### src/rtl/param_cache_mem.sv
// Direct-mapped write-back/write-allocate cache with embedded backing memory; optional CACHE_STATS_EN adds hit/miss/writeback counters.
// Latency: hit 1 cycle, clean miss 1+MEM_LAT, dirty miss 1+2*MEM_LAT (accept to rsp_valid).
// Backpressure: req_ready only in IDLE, requests offered while busy are ignored; response has no backpressure.
module param_cache_mem #(
   parameter int DATA_W    = 8,
   parameter int ADDR_W    = 5,
   parameter int NUM_LINES = 4,
   parameter int MEM_LAT   = 2
) (
   input  logic              clk,
   input  logic              rst_n,
   input  logic              req_valid,
   output logic              req_ready,
   input  logic              req_wr,
   input  logic [ADDR_W-1:0] req_addr,
   input  logic [DATA_W-1:0] req_wdata,
   output logic              rsp_valid,
   output logic [DATA_W-1:0] rsp_rdata,
   output logic              rsp_hit
`ifdef CACHE_STATS_EN
   ,
   output logic [15:0]       hit_cnt,
   output logic [15:0]       miss_cnt,
   output logic [15:0]       wb_cnt
`endif
);

   localparam int IDX_W = $clog2(NUM_LINES);
   localparam int CNT_W = $clog2(MEM_LAT + 1);
   localparam int MEM_D = 1 << ADDR_W;

   typedef enum logic [1:0] {S_IDLE, S_WB, S_FILL, S_RESP} state_t;

   state_t              r_state;
   state_t              w_next;
   logic                r_wr;
   logic [ADDR_W-1:0]   r_addr;
   logic [DATA_W-1:0]   r_wdata;
   logic [CNT_W-1:0]    r_cnt;
   logic [DATA_W-1:0]   r_rdata;
   logic                r_hit;
   logic                r_vld [NUM_LINES];
   logic                r_dty [NUM_LINES];
   logic [ADDR_W-1:0]   r_tag [NUM_LINES];
   logic [DATA_W-1:0]   r_dat [NUM_LINES];
   logic [DATA_W-1:0]   r_mem [MEM_D];

   logic                w_accept;
   logic [IDX_W-1:0]    w_req_idx;
   logic [IDX_W-1:0]    w_cur_idx;
   logic                w_hit;
   logic                w_victim_dirty;
   logic                w_last;
   logic [DATA_W-1:0]   w_fill_dat;

   assign w_accept       = req_valid && (r_state == S_IDLE);
   assign w_req_idx      = req_addr[ADDR_W-1 -: IDX_W];
   assign w_cur_idx      = r_addr[ADDR_W-1 -: IDX_W];
   assign w_hit          = r_vld[w_req_idx] && (r_tag[w_req_idx] == req_addr);
   assign w_victim_dirty = r_vld[w_req_idx] && r_dty[w_req_idx];
   assign w_last         = (r_cnt == CNT_W'(MEM_LAT - 1));
   assign w_fill_dat     = r_wr ? r_wdata : r_mem[r_addr];

   assign req_ready = (r_state == S_IDLE);
   assign rsp_valid = (r_state == S_RESP);
   assign rsp_rdata = r_rdata;
   assign rsp_hit   = r_hit;

   always_ff @(posedge clk or negedge rst_n) begin
      if (!rst_n) r_state <= S_IDLE;
      else        r_state <= w_next;
   end

   always_comb begin
      w_next = r_state;
      case (r_state)
         S_IDLE: if (w_accept) begin
            if (w_hit)               w_next = S_RESP;
            else if (w_victim_dirty) w_next = S_WB;
            else                     w_next = S_FILL;
         end
         S_WB:    if (w_last) w_next = S_FILL;
         S_FILL:  if (w_last) w_next = S_RESP;
         S_RESP:  w_next = S_IDLE;
         default: w_next = S_IDLE;
      endcase
   end

   always_ff @(posedge clk or negedge rst_n) begin
      if (!rst_n) begin
         r_wr    <= 1'b0;
         r_addr  <= '0;
         r_wdata <= '0;
         r_cnt   <= '0;
         r_rdata <= '0;
         r_hit   <= 1'b0;
         for (int i = 0; i < NUM_LINES; i++) begin
            r_vld[i] <= 1'b0;
            r_dty[i] <= 1'b0;
            r_tag[i] <= '0;
            r_dat[i] <= '0;
         end
         for (int j = 0; j < MEM_D; j++) r_mem[j] <= '0;
      end else begin
         case (r_state)
            S_IDLE: if (w_accept) begin
               r_wr    <= req_wr;
               r_addr  <= req_addr;
               r_wdata <= req_wdata;
               r_cnt   <= '0;
               r_hit   <= w_hit;
               if (w_hit) begin
                  if (req_wr) begin
                     r_dat[w_req_idx] <= req_wdata;
                     r_dty[w_req_idx] <= 1'b1;
                     r_rdata          <= req_wdata;
                  end else begin
                     r_rdata <= r_dat[w_req_idx];
                  end
               end
            end
            S_WB: begin
               if (w_last) begin
                  r_mem[r_tag[w_cur_idx]] <= r_dat[w_cur_idx];
                  r_cnt                   <= '0;
               end else begin
                  r_cnt <= r_cnt + CNT_W'(1);
               end
            end
            S_FILL: begin
               // Write miss allocates and merges the new word in the same step.
               if (w_last) begin
                  r_vld[w_cur_idx] <= 1'b1;
                  r_tag[w_cur_idx] <= r_addr;
                  r_dty[w_cur_idx] <= r_wr;
                  r_dat[w_cur_idx] <= w_fill_dat;
                  r_rdata          <= w_fill_dat;
               end else begin
                  r_cnt <= r_cnt + CNT_W'(1);
               end
            end
            default: ;
         endcase
      end
   end

`ifdef CACHE_STATS_EN
   logic [15:0] r_hit_cnt;
   logic [15:0] r_miss_cnt;
   logic [15:0] r_wb_cnt;

   always_ff @(posedge clk or negedge rst_n) begin
      if (!rst_n) begin
         r_hit_cnt  <= '0;
         r_miss_cnt <= '0;
         r_wb_cnt   <= '0;
      end else begin
         if (r_state == S_RESP) begin
            if (r_hit && r_hit_cnt != 16'hFFFF)   r_hit_cnt  <= r_hit_cnt + 16'd1;
            if (!r_hit && r_miss_cnt != 16'hFFFF) r_miss_cnt <= r_miss_cnt + 16'd1;
         end
         if (r_state == S_WB && w_last && r_wb_cnt != 16'hFFFF) r_wb_cnt <= r_wb_cnt + 16'd1;
      end
   end

   assign hit_cnt  = r_hit_cnt;
   assign miss_cnt = r_miss_cnt;
   assign wb_cnt   = r_wb_cnt;
`endif

endmodule

### config.mk
export PLATFORM = asap7
export DESIGN_NAME = param_cache_mem
export DESIGN_NICKNAME = d
export VERILOG_FILES = /design/src/rtl/param_cache_mem.sv
export SDC_FILE = /design/constraint.sdc
export NUM_CORES = 1
export LEC_CHECK = 0
export BUFFER_PORTS_ARGS = -buffer_cell BUFx4_ASAP7_75t_R
export CAP_MARGIN = 15
export CORE_UTILIZATION = 45
export CORNER = TC
export CTS_CLUSTER_DIAMETER = 8
export CTS_CLUSTER_SIZE = 16
export DETAILED_ROUTE_END_ITERATION = 8
export HOLD_SLACK_MARGIN = 2.0
export PLACE_DENSITY = 0.68
export SLEW_MARGIN = 20
export SYNTH_ARGS = -nofsm -noshare
export SYNTH_HDL_FRONTEND = slang
export SYNTH_SLANG_ARGS = --single-unit
### constraint.sdc
# times in ps, capacitances in fF
create_clock -name clk -period 400 [get_ports clk]
set_input_delay 20 -clock clk [delete_from_list [all_inputs] [get_ports clk]]
set_output_delay 20 -clock clk [all_outputs]
set_load 2 [all_outputs]
==> results.md, run 1 <==
- Outcome: finished clean
- Setup Skew: 11.29 ps
- Yosys warnings: 1
- Fin. Hold Viols: 0
- Clock Path Buffers: 3
- Worst-path clk slew: 14 ps
- Post-synthesis sequential area ratio: 0.4511
- Routed vias/inst: about 7.9
- Core ar.: 634.6 µm²
- Max FO, Critical Path: 47
- Count of pins over their slew limit: 0
- Total die area: 745.8 µm²
- Count of cell types in the netlist: 36
- TritonCTS Buffers: 28
- VDD IR max: 6.782 mV
- Sink Count: 343
- Initial DRC Count: 598
- Main synth FF type: DFFASRHQNx1
- Synthesis-stage register bit count: approximately 340
- Die Ht: roughly 27 µm
- Rows: 93
- Vias: 20,884
- Leakage power: 233.5 nW
- Largest net degree at the start of global routing: 86
- N_diodes: 0
- CP delay by family, top: compound AO/OA/AOI/OAI gates
- CP Launch Type: flop
- DR pass1 iterations: 4
- H-tree levels: 1
- Routed WL: 6985 µm
- Worst stage delay on the critical path: ~77 ps
- Syn_area_per_cell: 0.1415 µm²
- Pwr Total: ~5.8 mW
- Chip width: 27.31 µm
- Nets: between 2,000 and 2,500
- Maximum clock rate: 2518 MHz
- Arr. time, crit path: 481 ps
- Core Util, Final: 0.5106
- Tcrit/Tclk final: 0.9927
- Fraction of layout cells with a size suffix above 1: 0.3151
- Top sig layer: M5
- First-pass GRT wire length: roughly 10,000 µm
- TritonCTS clock tree: done
- Clock Latency Late Sink: 101 ps
- Inst Count DP: 2,539
- Initial Util: 0.4543
- Final period demand of the worst path: 397.1 ps
- Max cap viols: 0
- Slew @ Worst Pin: between 200 and 250 ps
- Final HPWL DP: around 4500 µm
- HP Class: in2reg
- Endpoints failing setup: 0
- Cell count after synthesis: 2,037
- Pwr dens: 17,790 nW/µm²
- Buf/Inv on CP: 2
- I/O pin count: 28
- Most frequent CP cell: OA211x2
- Routed len/inst: 2.641 µm
- Area added between synthesis and finish: 12.41%
- M4 wire length: around 850 µm
- Fin cells: roughly 2,600
- Synthesized area: 288.3 µm²
- IO Port Bufs: 27
- Vias in the first global route: 17,773
- WL M2: approximately 2500 µm
- Cells along the critical path: BUFx3, BUFx6f, OA211x2, OR3x1, AO33x2, OA211x2, NAND2x1, AOI22x1
- Post-DRT Antenna Nets: 0
- Total GRT Usage: 0.1088
- Slowest CP cell: DFFASRHQNx1
- GRT overflow: 0
- DRC Markers: 0
- Slew HR: 0.2375
- Clock root buffer: BUFx8
- FILL cells: 3,174
- Fraction of registers with async set/reset: 1.000
- CP Capture Type: flop
- GPL Wtd Cong: 0.5797
- Crit Path Class: reg2reg
- Required time of the critical path: 483 ps
- M3 wire len: 3507 µm
timing repair:
action                                  4_1_cts  5_1_grt
hold buffers                                 46        2
endpoints found under the setup margin        0       40
setup buffers                                 0        4
hold endpoints to repair                    217        5
sequential cells by signal (all words and copies together), names as in the netlist:
| register | flops |
|---|---|
| r_cnt | 2 |
| rsp_hit | 1 |
| r_mem | 256 |
| r_vld | 4 |
| r_wdata | 8 |
| r_dat | 32 |
| rsp_rdata | 8 |
| r_addr | 5 |
| r_state | 2 |
| r_tag | 20 |
| r_dty | 4 |
| r_wr | 1 |
routing by layer:
layer  vias to the layer above  GRT usage
M7                           -          0
M6                           0          0
M5                           0    0.01466
M4                          87    0.01729
M3                        1526     0.2257
M2                       12002     0.2729
M1                        7269          -
area by class of cell:
class                   instances  area [µm²]  share of cell area
multi-input cells            1359       135.5              0.4181
flip-flops and latches        343       130.0              0.4013
repair buffers                177       19.03             0.05872
tie cells                     343       15.00             0.04630
clock buffers                  37       9.914             0.03060
well taps                     233       6.794             0.02097
inverters                     147       6.532             0.02016
clock inverters                 6       1.254            0.003870
placed cells by master, fill, tap and decap left out, drive strengths merged:
| master | count |
|---|---|
| NAND2 | 452 |
| DFFASRHQN | 343 |
| TIEHI | 343 |
| OA21 | 305 |
| BUF | 214 |
| INV | 150 |
| OA211 | 135 |
| AO21 | 132 |
| OR3 | 87 |
| AND2 | 49 |
| NOR2 | 41 |
| AOI22 | 36 |
| AOI221 | 17 |
| OAI21 | 16 |
| AND3 | 14 |
| OR2 | 12 |
| OR4 | 10 |
| AO33 | 8 |
| AO221 | 8 |
| OA22 | 8 |
| AOI21 | 7 |
| OA222 | 5 |
| AO22 | 5 |
| OAI22 | 4 |
| CKINVDC | 3 |
| AND4 | 2 |
| OA33 | 2 |
| XNOR2 | 1 |
| NOR3 | 1 |
| NAND3 | 1 |
| AO32 | 1 |
worst min-delay path: stages:
cell	delay, ps
BUFx2	15
BUFx4	26
BUFx2	20
AO21x1	20
BUFx2	18
per-stage QoR:
step	setup TNS (ps)	worst slack (ps)	cell area, µm²	hold slack (ps)
6_report	0	2.901	324.0	6.353
5_1_grt	-6.782	-1.199	324.0	2.138
4_1_cts	0	4.066	320.3	2.191
3_5_place_dp	0	11.49	305.7	32.62
3_3_place_gp	0	13.46	305.7	32.95
2_1_floorplan	0	44.20	303.2	-1.163
cells in the mapped netlist (2+ instances only):
cell | number | area, µm²
AND2x2 | 49 | 4.287
AND3x1 | 14 | 1.225
AND4x1 | 2 | 0.2041
AO21x1 | 132 | 11.55
AO221x1 | 8 | 1.166
AO22x1 | 5 | 0.6561
AO33x2 | 8 | 1.166
AOI21x1 | 7 | 0.8165
AOI221x1 | 17 | 3.470
AOI22x1 | 36 | 5.249
BUFx2 | 105 | 7.655
BUFx3 | 49 | 4.287
BUFx4f | 21 | 2.449
BUFx6f | 11 | 1.604
DFFASRHQNx1 | 343 | 130.0
INVx1 | 142 | 6.211
INVx2 | 5 | 0.2916
NAND2x1 | 442 | 38.67
NAND2x2 | 10 | 1.458
NOR2x1 | 41 | 3.587
OA211x2 | 135 | 15.75
OA21x2 | 305 | 31.13
OA222x2 | 5 | 0.8748
OA22x2 | 8 | 1.166
OA33x2 | 2 | 0.2916
OAI21x1 | 16 | 1.866
OAI22x1 | 4 | 0.5832
OR2x2 | 12 | 1.050
OR3x1 | 87 | 7.611
OR4x1 | 10 | 1.021
worst paths after layout:
| path | startpoint | to | slack, ps | depth (start not counted) |
|---|---|---|---|---|
| max reg2reg | r_addr[1] | r_dat[30] | 3 | 8 |
| max in group asynchronous | rst_n | r_mem[198] | 287 | 7 |
| min reg2reg | r_vld[2] | r_vld[2] | 56 | 1 |
| max | r_addr[1] | r_dat[30] | 3 | 8 |
| min | req_addr[1] | r_addr[1] | 6 | 5 |
| min in group asynchronous | rst_n | r_mem[60] | 8 | 6 |
cell families after synthesis:
| kind of cell | share of synthesized area |
|---|---|
| AOI/OAI and AO/OA | 0.2631 |
| xor gates and xnor gates | 0.0005564 |
| buffers and inverters | 0.07895 |
| DFF | 0.4511 |
| other | 0.0001517 |
| and+or+nand+nor | 0.2062 |
where the power goes:
group / internal (mW) / switching, mW / leakage [nW] / total [mW]
Sequential: 1.39 / 0.299 / 54.0 / 1.69
Combinational: 1.45 / 1.70 / 163 / 3.15
Clock: 0.527 / 0.399 / 16.2 / 0.926
Total: 3.37 / 2.39 / 234 / 5.76
Note: power is estimated with default switching activity, not from simulation.
==> inputs of run 2 (changes only) <==
ABC_AREA = 1   (was default)
==> results.md, run 2 <==
- GPL Wtd Cong: 0.5921
- Routed WL: 7501 µm
- First-pass GRT wire length: 11,370 µm
- Reg with most FFs: r_mem
- Tcrit/Tclk final: 0.9786
- DR pass1 iterations: 4
- Worst-path clk slew: ~14 ps
- Slew HR: 0.2417
- Top cells by count, synth: 372 x AO21x1, 343 x DFFASRHQNx1, 272 x NAND2x1
- Clock Path Buffers: 3
- Syn_area_per_cell: 0.1360 µm²
- Required time of the critical path: 476 ps
- RSZ-0062 raised after global routing: true
- Max cap viols: 0
- Main synth FF type: DFFASRHQNx1
- Count of cell types in the netlist: 37
- M4 Use GR: 0.01736
- Fraction of registers with async set/reset: 1.000
- Clk pwr share: 0.197
- Total die area: 776.0 µm²
- Post-DRT Antenna Nets: 0
- Synthesized area: 300.9 µm²
- Outcome: finished clean
- Setup Skew: 11.57 ps
- M3 usage: 0.2488
- TritonCTS clock tree: done
- N_diodes: 0
- WL M2: roughly 2600 µm
- Biggest regs: r_mem x256, r_dat x32, r_tag x20
- Clock Latency Late Sink: 103 ps
- Clock root buffer: BUFx8
- Vias: 21,902
- Max FO, Critical Path: 16
- I/O pin count: 28
- DRC Markers: 0
- Routed len/inst: ~2.7 µm
- Area added between synthesis and finish: 11.67%
- Arr. time, crit path: 467 ps
- Logic pwr share: 0.573
- M3 wire len: roughly 3900 µm
- Pwr dens: 14,710 nW/µm²
- Crit Path Class: reg2reg
- Initial Util: 0.4544
- Seq pwr share: 0.230
- Cell count after synthesis: 2,213
- Pwr Total: approximately 4.9 mW
- Fraction of layout cells with a size suffix above 1: 0.1608
- HP Class: in2reg
- Maximum clock rate: 2555 MHz
- Endpoints failing setup: 0
- Leakage power: 237.1 nW
- NetSw: approximately 2.4 mW
- Final HPWL DP: 4768 µm
- VDD IR max: 8.474 mV
- Sw frac: 0.4821
- H-tree levels: 1
- M4 wire length: 867 µm
- Pint: 2.558 mW
- Routed vias/inst: 7.769
- Yosys warnings: 1
- CP Launch Type: flop
- TritonCTS Buffers: 29
- Fin. Hold Viols: 0
- Initial DRC Count: 580
- GR M2 Demand/Resource: 0.2856
- Commonest non-fill, non-tap cells in the layout: 372 x AO21x1, 343 x DFFASRHQNx1, 343 x TIEHIx1, 272 x NAND2x1, 167 x NOR2x1
- Synthesis-stage register bit count: 343
- Setup tns final: 0 ps
- Core ar.: 662.1 µm²
- Largest net degree at the start of global routing: 138
- Nets: 2,581
- Sink Count: 343
- Count of pins over their slew limit: 0
- Chip width: 27.86 µm
- Die Ht: approximately 28 µm
- Slew @ Worst Pin: about 240 ps
- GRT overflow: 0
- Synth area leader: DFFASRHQNx1
- Rows: 95
- CP Capture Type: flop
- Final period demand of the worst path: roughly 400 ps
- Share of the synthesized area in the top cell type: 0.4322
- Top-count cell post-synth: AO21x1
- IO Port Bufs: 27
- Post-synthesis sequential area ratio: 0.4322
- Max reg flops: 256
- Top cells by area, synth: DFFASRHQNx1 43%, AO21x1 11%, NAND2x1 7.9%
- Gr busiest metal: M2
- Total GRT Usage: 0.1162
- Vias in the first global route: 19,326
- Commonest non-fill, non-tap cell in the layout: AO21x1
## run 2: area by class of cell
class	count	area (µm²)
inverters	168	7.844
clock buffers	39	10.56
multi-input cells	1522	148.4
well taps	238	6.940
flip-flops and latches	343	130.0
repair buffers	157	16.24
clock inverters	9	1.006
tie cells	343	15.00
fillers	3343	326.1
## run 2: routing by layer
layer / share of wire / vias to the layer above
M6: 0 / 0
M1: - / 7723
M3: 0.52 / 1565
M5: 0.014 / 0
M7: 0 / -
M2: 0.35 / 12523
M4: 0.12 / 91
## run 2: repair_timing
item	in CTS	in global routing
endpoints found under the setup margin	116	3
hold endpoints to repair	395	0
setup buffers	3	0
hold buffers	49	0
pin swaps	2	2
## run 2: logic make-up (layout without fill, tap and decap cells)
group,Yosys count,in the layout,share of synthesized area
AOI/OAI and AO/OA,810,810,0.2757
xor gates and xnor gates,4,4,0.002132
buffers and inverters,347,373,0.07458
DFF,343,343,0.4322
other,1,343,0.0001454
and+or+nand+nor,708,708,0.2153
## run 2: stage by stage
stage	std cells	setup WS, ps	utilization	area, µm²	hold WS, ps
floorplan	2555	40.11	-	315.8	-1.163
global placement	2718	3.954	0.4832	319.9	25.47
detailed placement	2718	-3.489	0.4832	319.9	24.20
CTS	2818	17.30	0.5068	335.5	2.274
global route	2819	-0.4948	0.5075	336.0	3.147
finish	2819	8.568	0.5075	336.0	6.512
## run 2: power groups by stage
stage / clock [mW] / sequential [mW] / combinational, mW
finish: 0.975 / 1.14 / 2.83
global route: 1.01 / 1.15 / 2.94
CTS: 0.978 / 1.14 / 2.81
detailed placement: 0 / 1.16 / 2.76
global placement: 0 / 1.16 / 2.74
floorplan: 0 / 1.13 / 2.30
## run 2: worst max-delay path: stages, from the launching register on
cell and delay [ps]:
DFFASRHQNx1 60, BUFx6f 27, NOR2x2 28, INVx1 19
OA22x2 29, AND2x2 28, INVx2 19, AND3x1 53
INVx2 43, OR3x1 41, NAND2x1 12
## run 2: path summary, 6_finish.rpt
kind,end,cells past startpoint,slack [ps],startpoint
setup / recovery,r_mem[141],10,9,r_addr[4]
hold / removal,rsp_rdata[4],6,7,req_wdata[4]
setup reg to reg,r_mem[141],10,9,r_addr[4]
hold reg to reg,r_mem[251],1,57,r_mem[251]
max in group asynchronous,r_mem[35],9,130,rst_n
min in group asynchronous,r_mem[228],6,19,rst_n
==> inputs of run 3 (changes only) <==
PLACE_DENSITY = 0.64   (was 0.68)
==> results.md, run 3 (synthesis results as in run 2) <==
- Commonest non-fill, non-tap cells in the layout: 372 x AO21x1, 343 x DFFASRHQNx1, 343 x TIEHIx1, 273 x NAND2x1, 167 x NOR2x1
- Total GRT Usage: 0.1156
- Worst-path clk slew: between 10 and 15 ps
- NetSw: around 2.4 mW
- Reg with most FFs: r_mem
- Slew @ Worst Pin: 250.0 ps
- Worst Setup SP: r_addr[3]
- Sw frac: 0.4843
- Rows: 95
- Final period demand of the worst path: between 300 and 400 ps
- Routed WL: 7553 µm
- Final HPWL DP: 4873 µm
- CP delay by family, top: buffers and inverters
- Nets: 2,605
- Pwr dens: 14,710 nW/µm²
- RR Startpoint: r_addr[3]
- M3 wire len: 3892 µm
- Total die area: just under 800 µm²
- Clock root buffer: BUFx8
- TritonCTS clock tree: done
- Tcrit/Tclk final: 0.9859
- Setup Skew: 12.24 ps
- Arr. time, crit path: 474 ps
- Sink Count: roughly 340
- Crit Path Class: reg2reg
- Logic pwr share: 0.569
- Maximum clock rate: ~2500 MHz
- Core ar.: about 660 µm²
- Min-delay src: req_valid
- Required time of the critical path: approximately 480 ps
- Max FO, Critical Path: 22
- Max cap viols: 0
- Slew HR: 0.2188
- Core Util, Final: 0.5119
- Routed len/inst: 2.655 µm
- Design Area, Final: 338.9 µm²
- Post-DRT Antenna Nets: 0
- Initial Util: 0.4544
- I/O pin count: 28
- Chip width: 27.86 µm
- Vias: 22,066
- WL M2: 2684 µm
- Clock Path Buffers: 3
- Fraction of layout cells with a size suffix above 1: 0.1692
- IO Port Bufs: 27
- Leakage power: 241.3 nW
- Vias in the first global route: 19,249
- Clock Latency Late Sink: 104 ps
- N_diodes: 0
- Fin. Hold Viols: 0
- Area added between synthesis and finish: 12.64%
- Cell Area, Placed: around 320 µm²
- RSZ-0062 raised after global routing: false
- DRC Markers: 0
- Initial DRC Count: 570
- Pint: about 2.6 mW
- Max reg flops: about 260
- Biggest regs: r_mem x256, r_dat x32, r_tag x20
- Seq pwr share: 0.228
- Buf/Inv on CP: 3
- Count of pins over their slew limit: 0
- CP Launch Type: flop
- VDD IR max: 9.176 mV
- Outcome: finished clean
- TritonCTS Buffers: 31
- Worst hold margin: 10.03 ps
- Largest net degree at the start of global routing: 108
- Worst stage delay on the critical path: 83 ps
- GRT overflow: 0
- HP Class: in2reg
- Cells along the critical path: NOR2x2, BUFx3, BUFx4f, AO22x1, AO221x1, INVx2, OR3x1, NAND2x1
- Pwr Total: between 4 and 5 mW
- First-pass GRT wire length: 11,310 µm
- Slowest CP cell: DFFASRHQNx1
- DR pass1 iterations: 4
- Die Ht: ~28 µm
- H-tree levels: 1
- Commonest non-fill, non-tap cell in the layout: AO21x1
- Setup tns final: 0 ps
- CP Capture Type: flop
- GPL Wtd Cong: 0.5813
- M4 wire length: roughly 860 µm
- Clk pwr share: 0.203
- Endpoints failing setup: 0
- Routed vias/inst: 7.756
[run 3: through the flow]
stage	worst slack, ps	std cells
finish	5.630	2845
global route	0.1099	2845
CTS	3.286	2828
detailed placement	-12.53	2721
global placement	-4.066	2721
floorplan	40.11	2555
[run 3: worst paths after layout]
check,cells past startpoint,slack [ps],endpoint
max,8,6,r_mem[181]
min,6,10,r_state[1]
max reg2reg,8,6,r_mem[181]
min reg2reg,1,56,r_mem[232]
max in group asynchronous,9,201,r_mem[96]
min in group asynchronous,7,18,r_vld[0]
[run 3: area by class of cell]
cell class                 count  area (µm²)
fill                        3400       323.2
multi-input combinational   1523       148.5
sequential                   343       130.0
timing repair buffer         178       18.20
tie                          343       15.00
clock buffer                  38       10.56
inverter                     168       7.859
tap                          238       6.940
clock inverter                14       1.852
[run 3: per-layer routing]
metal  vias up  part of all wire  global-route usage
M4          94              0.11             0.01831
M3        1552              0.52              0.2460
M7           -                 0                   0
M1        7774                 -                   -
M2       12646              0.36              0.2833
M6           0                 0                   0
M5           0             0.015             0.01459
[run 3: timing repair]
action / in CTS / in global routing
hold buffers: 53 / 3
pin swaps: 1 / 7
hold endpoints to repair: 402 / 8
endpoints found under the setup margin: 85 / 68
setup buffers: 2 / 10
cloned: 0 / 1
resized for setup: 1 / 4
[run 3: power groups by stage]
stage,logic (mW),clock network (mW),registers [mW]
floorplan,2.30,0,1.13
global placement,2.74,0,1.16
detailed placement,2.76,0,1.16
CTS,2.80,1.02,1.14
global route,2.95,1.05,1.15
finish,2.84,1.01,1.14
[run 3: tightest hold or removal path: stages]
cell     delay (ps)
BUFx2            13
BUFx4            22
INVx1             7
AND3x1           15
INVx1             7
OA211x2          22
